### src/rtl/multicycle_ctrl_fsm_if.sv
// Control bundle between the multicycle MIPS control FSM and its datapath.
// master = control FSM, slave = datapath/memory side.
interface multicycle_ctrl_fsm_if;
   logic [5:0] opcode;
   logic [5:0] funct;
   logic       zero;
   logic       mem_ready;
   logic       halt;
   logic       mem_req;
   logic       IorD;
   logic       MemWrite;
   logic       IRWrite;
   logic       RegDst;
   logic       MemtoReg;
   logic       RegWrite;
   logic       ALUSrcA;
   logic [1:0] ALUSrcB;
   logic [2:0] ALUControl;
   logic [1:0] PCSrc;
   logic       pc_en;
   logic       instr_done;
   logic       illegal_op;
   logic       mem_timeout;

   modport master (
      input  opcode, funct, zero, mem_ready, halt,
      output mem_req, IorD, MemWrite, IRWrite, RegDst, MemtoReg,
      output RegWrite, ALUSrcA, ALUSrcB, ALUControl, PCSrc,
      output pc_en, instr_done, illegal_op, mem_timeout
   );

   modport slave (
      output opcode, funct, zero, mem_ready, halt,
      input  mem_req, IorD, MemWrite, IRWrite, RegDst, MemtoReg,
      input  RegWrite, ALUSrcA, ALUSrcB, ALUControl, PCSrc,
      input  pc_en, instr_done, illegal_op, mem_timeout
   );
endinterface

### src/rtl/multicycle_ctrl_fsm.sv
// Moore control FSM for a multicycle MIPS datapath with a shared memory
// and a watchdog that traps into ERROR when memory never answers.
module multicycle_ctrl_fsm #(
   parameter int TIMEOUT_CYCLES = 255
) (
   input logic                  clk,
   input logic                  rst,
   multicycle_ctrl_fsm_if.master bus
);
   localparam int CW = $clog2(TIMEOUT_CYCLES + 1);

   typedef enum logic [3:0] {
      FETCH, DECODE, MEMADR, MEMRD, MEMWB, MEMWR, EXEC,
      ALUWB, BRANCH, ADDIEX, ADDIWB, JUMP, ERROR
   } state_e;

   state_e        state_q, state_d;
   logic [CW-1:0] cnt_q, cnt_d;

   logic       is_r, is_lw, is_sw, is_beq, is_addi, is_j;
   logic       r_ok;
   logic [2:0] r_alu;
   logic       req, stall, expired;
   logic       pcwrite, branch;

   assign is_r    = bus.opcode == 6'b000000;
   assign is_lw   = bus.opcode == 6'b100011;
   assign is_sw   = bus.opcode == 6'b101011;
   assign is_beq  = bus.opcode == 6'b000100;
   assign is_addi = bus.opcode == 6'b001000;
   assign is_j    = bus.opcode == 6'b000010;

   always_comb begin
      r_ok  = 1'b1;
      r_alu = 3'b000;
      case (bus.funct)
         6'b100000: r_alu = 3'b010;
         6'b100010: r_alu = 3'b110;
         6'b100100: r_alu = 3'b000;
         6'b100101: r_alu = 3'b001;
         6'b101010: r_alu = 3'b111;
         default:   r_ok  = 1'b0;
      endcase
   end

   // Watchdog only runs while a request is outstanding and unanswered;
   // a ready on the last allowed cycle still completes the access.
   assign req = (state_q == FETCH && !bus.halt) ||
                state_q == MEMRD || state_q == MEMWR;
   assign stall   = req && !bus.mem_ready;
   assign expired = stall && (cnt_q == CW'(TIMEOUT_CYCLES - 1));

   always_comb begin
      cnt_d   = stall ? cnt_q + CW'(1) : '0;
      state_d = state_q;
      unique case (state_q)
         FETCH:  if (req && bus.mem_ready) state_d = DECODE;
         DECODE: begin
            unique case (1'b1)
               is_lw, is_sw:  state_d = MEMADR;
               is_r && r_ok:  state_d = EXEC;
               is_beq:        state_d = BRANCH;
               is_addi:       state_d = ADDIEX;
               is_j:          state_d = JUMP;
               default:       state_d = FETCH;
            endcase
         end
         MEMADR: state_d = is_lw ? MEMRD : (is_sw ? MEMWR : FETCH);
         MEMRD:  if (bus.mem_ready) state_d = MEMWB;
         MEMWR:  if (bus.mem_ready) state_d = FETCH;
         EXEC:   state_d = ALUWB;
         ADDIEX: state_d = ADDIWB;
         ERROR:  state_d = ERROR;
         default: state_d = FETCH;
      endcase
      if (expired) state_d = ERROR;
   end

   always_ff @(posedge clk) begin
      if (rst) begin
         state_q <= FETCH;
         cnt_q   <= '0;
      end else begin
         state_q <= state_d;
         cnt_q   <= cnt_d;
      end
   end

   always_comb begin
      bus.mem_req     = 1'b0;
      bus.IorD        = 1'b0;
      bus.MemWrite    = 1'b0;
      bus.IRWrite     = 1'b0;
      bus.RegDst      = 1'b0;
      bus.MemtoReg    = 1'b0;
      bus.RegWrite    = 1'b0;
      bus.ALUSrcA     = 1'b0;
      bus.ALUSrcB     = 2'b00;
      bus.ALUControl  = 3'b000;
      bus.PCSrc       = 2'b00;
      bus.instr_done  = 1'b0;
      bus.illegal_op  = 1'b0;
      bus.mem_timeout = 1'b0;
      pcwrite         = 1'b0;
      branch          = 1'b0;
      if (!rst) begin
         unique case (state_q)
            FETCH: if (!bus.halt) begin
               bus.mem_req    = 1'b1;
               bus.ALUSrcB    = 2'b01;
               bus.ALUControl = 3'b010;
               bus.IRWrite    = bus.mem_ready;
               pcwrite        = bus.mem_ready;
            end
            DECODE: begin
               bus.ALUSrcB    = 2'b11;
               bus.ALUControl = 3'b010;
               bus.illegal_op = !(is_lw || is_sw || is_beq ||
                                  is_addi || is_j || (is_r && r_ok));
            end
            MEMADR, ADDIEX: begin
               bus.ALUSrcA    = 1'b1;
               bus.ALUSrcB    = 2'b10;
               bus.ALUControl = 3'b010;
            end
            MEMRD: begin
               bus.mem_req = 1'b1;
               bus.IorD    = 1'b1;
            end
            MEMWB: begin
               bus.MemtoReg   = 1'b1;
               bus.RegWrite   = 1'b1;
               bus.instr_done = 1'b1;
            end
            MEMWR: begin
               bus.mem_req    = 1'b1;
               bus.IorD       = 1'b1;
               bus.MemWrite   = 1'b1;
               bus.instr_done = bus.mem_ready;
            end
            EXEC: begin
               bus.ALUSrcA    = 1'b1;
               bus.ALUControl = r_alu;
            end
            ALUWB: begin
               bus.RegDst     = 1'b1;
               bus.RegWrite   = 1'b1;
               bus.instr_done = 1'b1;
            end
            BRANCH: begin
               bus.ALUSrcA    = 1'b1;
               bus.ALUControl = 3'b110;
               bus.PCSrc      = 2'b01;
               branch         = 1'b1;
               bus.instr_done = 1'b1;
            end
            ADDIWB: begin
               bus.RegWrite   = 1'b1;
               bus.instr_done = 1'b1;
            end
            JUMP: begin
               bus.PCSrc      = 2'b10;
               pcwrite        = 1'b1;
               bus.instr_done = 1'b1;
            end
            ERROR: bus.mem_timeout = 1'b1;
            default: ;
         endcase
      end
      bus.pc_en = pcwrite | (branch & bus.zero);
   end
endmodule
### src/flat_wrapper.sv
// flat-port wrapper written by rule: the top's interface ports become plain ports
module multicycle_ctrl_fsm_flat 
#(
   parameter int TIMEOUT_CYCLES = 255
)
  (clk, rst, bus_opcode, bus_funct, bus_zero, bus_mem_ready, bus_halt, bus_mem_req, bus_IorD, bus_MemWrite, bus_IRWrite, bus_RegDst, bus_MemtoReg, bus_RegWrite, bus_ALUSrcA, bus_ALUSrcB, bus_ALUControl, bus_PCSrc, bus_pc_en, bus_instr_done, bus_illegal_op, bus_mem_timeout);
  multicycle_ctrl_fsm_if bus_i ();
  input logic clk;
  input logic rst;
  input wire logic [$bits(bus_i.opcode)-1:0] bus_opcode;
  input wire logic [$bits(bus_i.funct)-1:0] bus_funct;
  input wire logic [$bits(bus_i.zero)-1:0] bus_zero;
  input wire logic [$bits(bus_i.mem_ready)-1:0] bus_mem_ready;
  input wire logic [$bits(bus_i.halt)-1:0] bus_halt;
  output wire logic [$bits(bus_i.mem_req)-1:0] bus_mem_req;
  output wire logic [$bits(bus_i.IorD)-1:0] bus_IorD;
  output wire logic [$bits(bus_i.MemWrite)-1:0] bus_MemWrite;
  output wire logic [$bits(bus_i.IRWrite)-1:0] bus_IRWrite;
  output wire logic [$bits(bus_i.RegDst)-1:0] bus_RegDst;
  output wire logic [$bits(bus_i.MemtoReg)-1:0] bus_MemtoReg;
  output wire logic [$bits(bus_i.RegWrite)-1:0] bus_RegWrite;
  output wire logic [$bits(bus_i.ALUSrcA)-1:0] bus_ALUSrcA;
  output wire logic [$bits(bus_i.ALUSrcB)-1:0] bus_ALUSrcB;
  output wire logic [$bits(bus_i.ALUControl)-1:0] bus_ALUControl;
  output wire logic [$bits(bus_i.PCSrc)-1:0] bus_PCSrc;
  output wire logic [$bits(bus_i.pc_en)-1:0] bus_pc_en;
  output wire logic [$bits(bus_i.instr_done)-1:0] bus_instr_done;
  output wire logic [$bits(bus_i.illegal_op)-1:0] bus_illegal_op;
  output wire logic [$bits(bus_i.mem_timeout)-1:0] bus_mem_timeout;
  assign bus_i.opcode = bus_opcode;
  assign bus_i.funct = bus_funct;
  assign bus_i.zero = bus_zero;
  assign bus_i.mem_ready = bus_mem_ready;
  assign bus_i.halt = bus_halt;
  assign bus_mem_req = bus_i.mem_req;
  assign bus_IorD = bus_i.IorD;
  assign bus_MemWrite = bus_i.MemWrite;
  assign bus_IRWrite = bus_i.IRWrite;
  assign bus_RegDst = bus_i.RegDst;
  assign bus_MemtoReg = bus_i.MemtoReg;
  assign bus_RegWrite = bus_i.RegWrite;
  assign bus_ALUSrcA = bus_i.ALUSrcA;
  assign bus_ALUSrcB = bus_i.ALUSrcB;
  assign bus_ALUControl = bus_i.ALUControl;
  assign bus_PCSrc = bus_i.PCSrc;
  assign bus_pc_en = bus_i.pc_en;
  assign bus_instr_done = bus_i.instr_done;
  assign bus_illegal_op = bus_i.illegal_op;
  assign bus_mem_timeout = bus_i.mem_timeout;
  multicycle_ctrl_fsm #(.TIMEOUT_CYCLES(TIMEOUT_CYCLES)) u_core (.clk(clk), .rst(rst), .bus(bus_i));
endmodule
### config.mk
export PLATFORM = asap7
export DESIGN_NAME = multicycle_ctrl_fsm_flat
export DESIGN_NICKNAME = d
export VERILOG_FILES = /design/src/rtl/multicycle_ctrl_fsm_if.sv /design/src/rtl/multicycle_ctrl_fsm.sv /design/src/flat_wrapper.sv
export SDC_FILE = /design/constraint.sdc
export NUM_CORES = 1
export LEC_CHECK = 0
export ABC_AREA = 0
export CORE_MARGIN = 1
export CORE_UTILIZATION = 30
export CORNER = TC
export DETAILED_ROUTE_END_ITERATION = 12
export DONT_BUFFER_PORTS = 1
export PLACE_DENSITY = 0.54
export SYNTH_ARGS = -nofsm -noshare
export SYNTH_HDL_FRONTEND = slang
export SYNTH_SLANG_ARGS = --single-unit
### constraint.sdc
# times in ps, capacitances in fF
create_clock -name clk -period 310 [get_ports clk]
set_clock_uncertainty 20 [all_clocks]
set_input_delay 62 -clock clk [delete_from_list [all_inputs] [get_ports clk]]
set_output_delay 62 -clock clk [all_outputs]
set_load 0.5 [all_outputs]
---- Word-level counts from Yosys, hierarchy flattened ----
Cells that the tools add are included.
storage, ports and cells
  register bits after elaboration ......... 12
  bits in latches ......................... 0
  memory bits (writable) .................. 0
  ROM bits ................................ 0
  input port bits ......................... 17
  output and inout bits ................... 19
  word-level logic and storage cells ...... 111
  memories ................................ 0
operators by class
  add/subtract/negate cells ............... 1
  multiply operators ...................... 0
  divide/modulo/power cells ............... 0
  magnitude comparators ................... 0
  equal/unequal tests ..................... 29
  shift operators ......................... 0
  mux-type cells .......................... 46
  bitwise gates (word level) .............. 3
  reductions and logical operators ........ 29
operators with widths
  operator                                             number
  equality test 6 bit, second input constant           7
  one-hot mux 4 bit (8 select lines)                   1
  2-to-1 mux 1 bit                                     27
  one-hot mux 3 bit (4 select lines)                   2
  equality test 4 bit, second input constant           5
  2-to-1 mux 4 bit                                     5
  one-hot mux 4 bit (5 select lines)                   1
  equality test 4 x 3 -> 1 bit, second input constant  4
  OR reduction 2 bit                                   5
  OR reduction 5 bit                                   2
  != test 3 x 2 -> 1 bit, second input constant        3
  adder 8 x 1 -> 8 bit, second input constant          1
  equality test 4 x 2 -> 1 bit, second input constant  2
  equality test 8 bit, second input constant           1
  logical OR 1 bit                                     7
  equality test 6 x 2 -> 1 bit, second input constant  1
  equality test 6 x 3 -> 1 bit, second input constant  1
  equality test 6 x 4 -> 1 bit, second input constant  1
  zero test 6 bit                                      1
  2-to-1 mux 2 bit                                     3
  2-to-1 mux 3 bit                                     2
  != test 2 bit, second input constant                 3
  one-hot mux 1 bit (2 select lines)                   3
  one-hot mux 2 bit (3 select lines)                   1
  11 further kinds                                     19

---- Depth between registers and ports, before layout ----
  depth after elaboration ................. 9
  mapped depth ............................ 7
  gate-level depth less buffers ........... 5

---- Least setup slack after synthesis ----
No wires, ideal clock.
  path type ............................... register -> output
  start point ............................. register u_core.state_q[1]
  end point ............................... output port bus_ALUControl[1]
  arrival time ............................ 217.1 ps
  required time ........................... 228.0 ps
  slack ................................... 10.9 ps
  cell stages (with the launch flop) ...... 7
  buffers on the path ..................... 1
  cells stage by stage .................... DFFHQNx1 BUFx6f INVx3 AND3x1 AND5x1 AND2x2 AO21x1
between the ends
  longest elaborated chain between the ends .. 4
RTL lines
  item                                                  RTL line                    RTL
  start: declaration                                    multicycle_ctrl_fsm.sv:17   state_e state_q, state_d;
  start signal: assignment                              multicycle_ctrl_fsm.sv:84   state_q <= state_d;
  equality test 4 x 2 -> 1 bit (tied with other cells)  multicycle_ctrl_fsm.sv:107  unique case (state_q)
  OR reduction 3 bit (no line)                          n/a
  one-hot mux 3 bit (4 select lines) (*)                multicycle_ctrl_fsm.sv:107
  2-to-1 mux 3 bit (*)                                  multicycle_ctrl_fsm.sv:106  if (!rst) begin
  end: declaration                                      flat_wrapper.sv:24          output wire logic [$bits(bus_i.ALUControl)-1:0] bus_ALUControl;
Mark *: on every way between the ends. The rest lies on a longest branch, timed or not.

---- Worst setup path after layout ----
  start point ............................. register u_core.state_q[1]
  end point ............................... output port bus_instr_done
between the ends
  longest elaborated chain between the ends .. 4
RTL lines
  item                                                                        RTL line                    RTL
  equality test 4 x 3 -> 1 bit / equality test 4 bit (equally long branches)  multicycle_ctrl_fsm.sv:107
  OR reduction 5 bit (no line)                                                n/a
  one-hot mux 1 bit (2 select lines) (*)                                      multicycle_ctrl_fsm.sv:107
  2-to-1 mux 1 bit (*)                                                        multicycle_ctrl_fsm.sv:106
  end: declaration                                                            flat_wrapper.sv:27          output wire logic [$bits(bus_i.instr_done)-1:0] bus_instr_done;
Marks and branches as above.

==> summary.md <==
The CTS H-tree depth is 1, and the later-pin clock latency in the skew report is 41 ps. The post-detailed-route count of antenna-violating nets is 0. TritonCTS built the clock tree. Following the worst setup path forward leads to its endpoint at bus_instr_done. The largest fanout on the critical path is 5, and the number of search-and-repair iterations in the first detailed-routing pass is 2. Class of the tightest hold or removal check: in -> reg. Setup repair after global routing could not meet its margin everywhere.

Counting the fill cells in the layout gives 283. In this run, flip-flops and latches consume 19.9% of the power. For this design the ratio of total power to cell area is 14700 mW/mm^2. For the number of core rows, the log shows 28.

Net count after synthesis: 181. Dividing the detail-routed via count by the number of cells gives 6.81. After synthesis, flip-flops and latches occupy 19.0% of the total area. The run gives 19.7 nW as the leakage power. Clock-pin slew on the worst setup and hold paths: 23 ps.

First-pass GRT wire length: 701 um. Setup violations remaining at the end of the flow were counted as 5. The tools report the number of pins exceeding their max-slew limit in the final report as 0. The post-route fraction of the period consumed by the critical path was 104%; the critical path required time was 228 ps. The logs give 3100 MHz for the peak clock frequency supported by timing and 23 ps for the worst reg-to-reg setup slack.

The endpoint kind of the worst setup timing path is an output pin. Buffer depth of the longest clock path: 2. The worst reg2reg path startpoint is u_core.state_q[1].

The maximum number of pins on one net before global-route repair is 15, and the final global-route overflow total is 0. The flow ran to the end, but the final reports show violations. In this run the horizontal extent of the chip is 9.84 um. The arrival time at the worst endpoint is 241 ps, and the final critical-path required period is 323 ps. In this run, CTS created clock tree buffers numbering 3. The switching part of the total came out at 41.6%. The logs give 0.190 mW for the cell internal power dissipation and 9.7% for the clock network power share. The routed design has 446 um of wire. Measured against its own limit, the worst slew margin works out to 80.7%. Count of buffers from port buffering: 0. Pin placement for this block handled 36 I/O pins. The clock root buffer was BUFx2.

After synthesis the netlist holds a flip-flop and latch count of 12. The combinational power share is 70.4%, and the total half-perimeter wirelength after legalization and detailed placement is 328 um. Max-cap violations in this run came to 0.

Global routing consumed, over all layers together, 5.53% of the routing resources. The depth of the worst register-to-register path came out at 7. The first routing iteration left 33 violations.

The slew at the pin with the worst max-slew slack came out at 61.7 ps. The critical path starts at u_core.state_q[1]. The region available for standard cell placement spans 58.8 um^2. The post-route netlist has 33.9% of its cells at a drive strength greater than 1. The die outline area was 96.9 um^2; the number of DRC violations after detailed routing was 0. The placed instances occupy a cell area of 20.1 um^2. The finished cells cover 22.2 um^2.

The synthesized netlist occupies a cell area of 18.5 um^2. Summed over all nets, the switching power comes to 0.135 mW. In this run the vertical extent of the chip is 9.84 um. After the last flow step, the layout net total stands at 198.

At the placement stage, the worst setup path has a slack of 14.5 ps. The area growth from synthesis to final layout is 20.1%, and the number of warnings issued by yosys is 1. The startpoint class of the critical path is a flip-flop. Summing internal, switching and leakage power gives 0.325 mW. The repair_antennas step left the layout with diodes totalling 0. The run gives 0 as the hold violation count in the final report.

The checks that failed: setup timing. The tools report the unique cell type count in the Yosys netlist as 35. The run gives -12.6 ps as the final worst slack. Each instance of the synthesized netlist takes up on average 0.113 um^2.

Clock tree synthesis found a total of 12 sinks. Leaving out fill and tap cells, the most frequent cell in the layout is AND3x1. In the layout the commonest cells are 16 x AND3x1, 15 x INVx1, 14 x NOR2x1. Dividing the detail-routed wire length by the instance count gives 1.89 um.

The weighted congestion reported at the end of routability-driven placement is 0.538. The worst slack on hold paths is 14.0 ps. Number of vias after detailed routing: 1607.

In this run the critical register-to-register path is captured at u_core.state_q[2]. The cell count after synthesis came out at 164. The run gives 1429 as the number of global-route vias before repair.

The type of the worst setup path was reg -> out. The initial standard-cell utilization of the core was 31.4%. Across the VDD grid, the largest voltage drop is 3270 uV.
## power by group through the flow
| stage | Clock (mW) | Sequential (mW) | Combinational, mW |
|---|---|---|---|
| floorplan | 0 | 0.0679 | 0.166 |
| global placement | 0 | 0.0670 | 0.187 |
| detailed placement | 0 | 0.0673 | 0.186 |
| CTS | 0.0322 | 0.0643 | 0.223 |
| global route | 0.0337 | 0.0653 | 0.237 |
| finish | 0.0315 | 0.0648 | 0.229 |
## cell families (layout without fill, tap and decap cells)
logic type	Yosys count	after routing	share of synthesized area (%)
AOI/OAI and AO/OA	26	26	16.9
xor gates and xnor gates	4	4	3.63
buffers and inverters	25	41	8.14
DFF	12	12	19.0
and+or+nand+nor	97	97	52.4
## synth_stat cells, drive strengths merged
cell | n | area, um^2
AND3 | 18 | 1.69
INV | 17 | 0.773
NOR2 | 14 | 1.22
OR3 | 13 | 1.14
AND2 | 12 | 1.17
AND4 | 12 | 1.24
DFFHQN | 12 | 3.50
AO21 | 10 | 0.875
NAND2 | 10 | 0.875
BUF | 8 | 0.729
OR4 | 8 | 0.816
OA211 | 5 | 0.583
OR2 | 3 | 0.262
XOR2 | 3 | 0.496
AND5 | 2 | 0.408
AOI21 | 2 | 0.233
AOI221 | 2 | 0.408
NAND3 | 2 | 0.452
OA21 | 2 | 0.204
OA31 | 2 | 0.437
OR5 | 2 | 0.233
AO22 | 1 | 0.131
AO32 | 1 | 0.131
NOR3 | 1 | 0.160
OAI21 | 1 | 0.117
XNOR2 | 1 | 0.175
## metal layers
metal  GRT usage [%]  wire (um)
M4              1.58         54
M7                 0          0
M3              10.2        205
M5              2.82         31
M6                 0          0
M2              12.5        154
## how the worst min path moves through the flow
stage	start	to	slack [ps]	depth (start not counted)
floorplan	u_core.cnt_q[3]	u_core.cnt_q[3]	47	2
global placement	rst	u_core.state_q[3]	41	1
detailed placement	rst	u_core.state_q[3]	41	1
CTS	rst	u_core.state_q[3]	12	2
global route	rst	u_core.state_q[3]	12	2
finish	rst	u_core.state_q[3]	14	2
## through the flow
stage               cells  setup TNS, ps  util, %
CTS                   233          -50.6     37.1
global route          236          -85.2     37.7
finish                236          -47.4     37.7
global placement      219              0     34.2
floorplan             164              0        -
detailed placement    219              0     34.2
## cell type report
type	count	area, um^2	area share [%]
tap	56	1.63	7.36
sequential	12	3.51	15.8
inverter	17	0.787	3.55
timing repair buffer	20	2.04	9.20
multi-input combinational	127	13.9	62.5
clock buffer	4	0.335	1.51
## worst max-delay path, cell delays in order (launching register included)
cell	delay, ps
DFFHQNx1	69
BUFx6f	31
OA211x2	36
OR3x1	30
AO21x1	23
INVx1	9
## what timing repair did
item,CTS,global route
setup buffers,8,3
pin swaps,7,8
endpoints found under the hold margin,2,0
cloned,1,0
setup endpoints to repair,13,8
resized for setup,9,3
hold buffers,1,0
## registers in the layout, summed over array words and instances (netlist names)
| register | flops |
|---|---|
| u_core.state_q | 4 |
| u_core.cnt_q | 8 |
(Power assumes the default switching activity.)
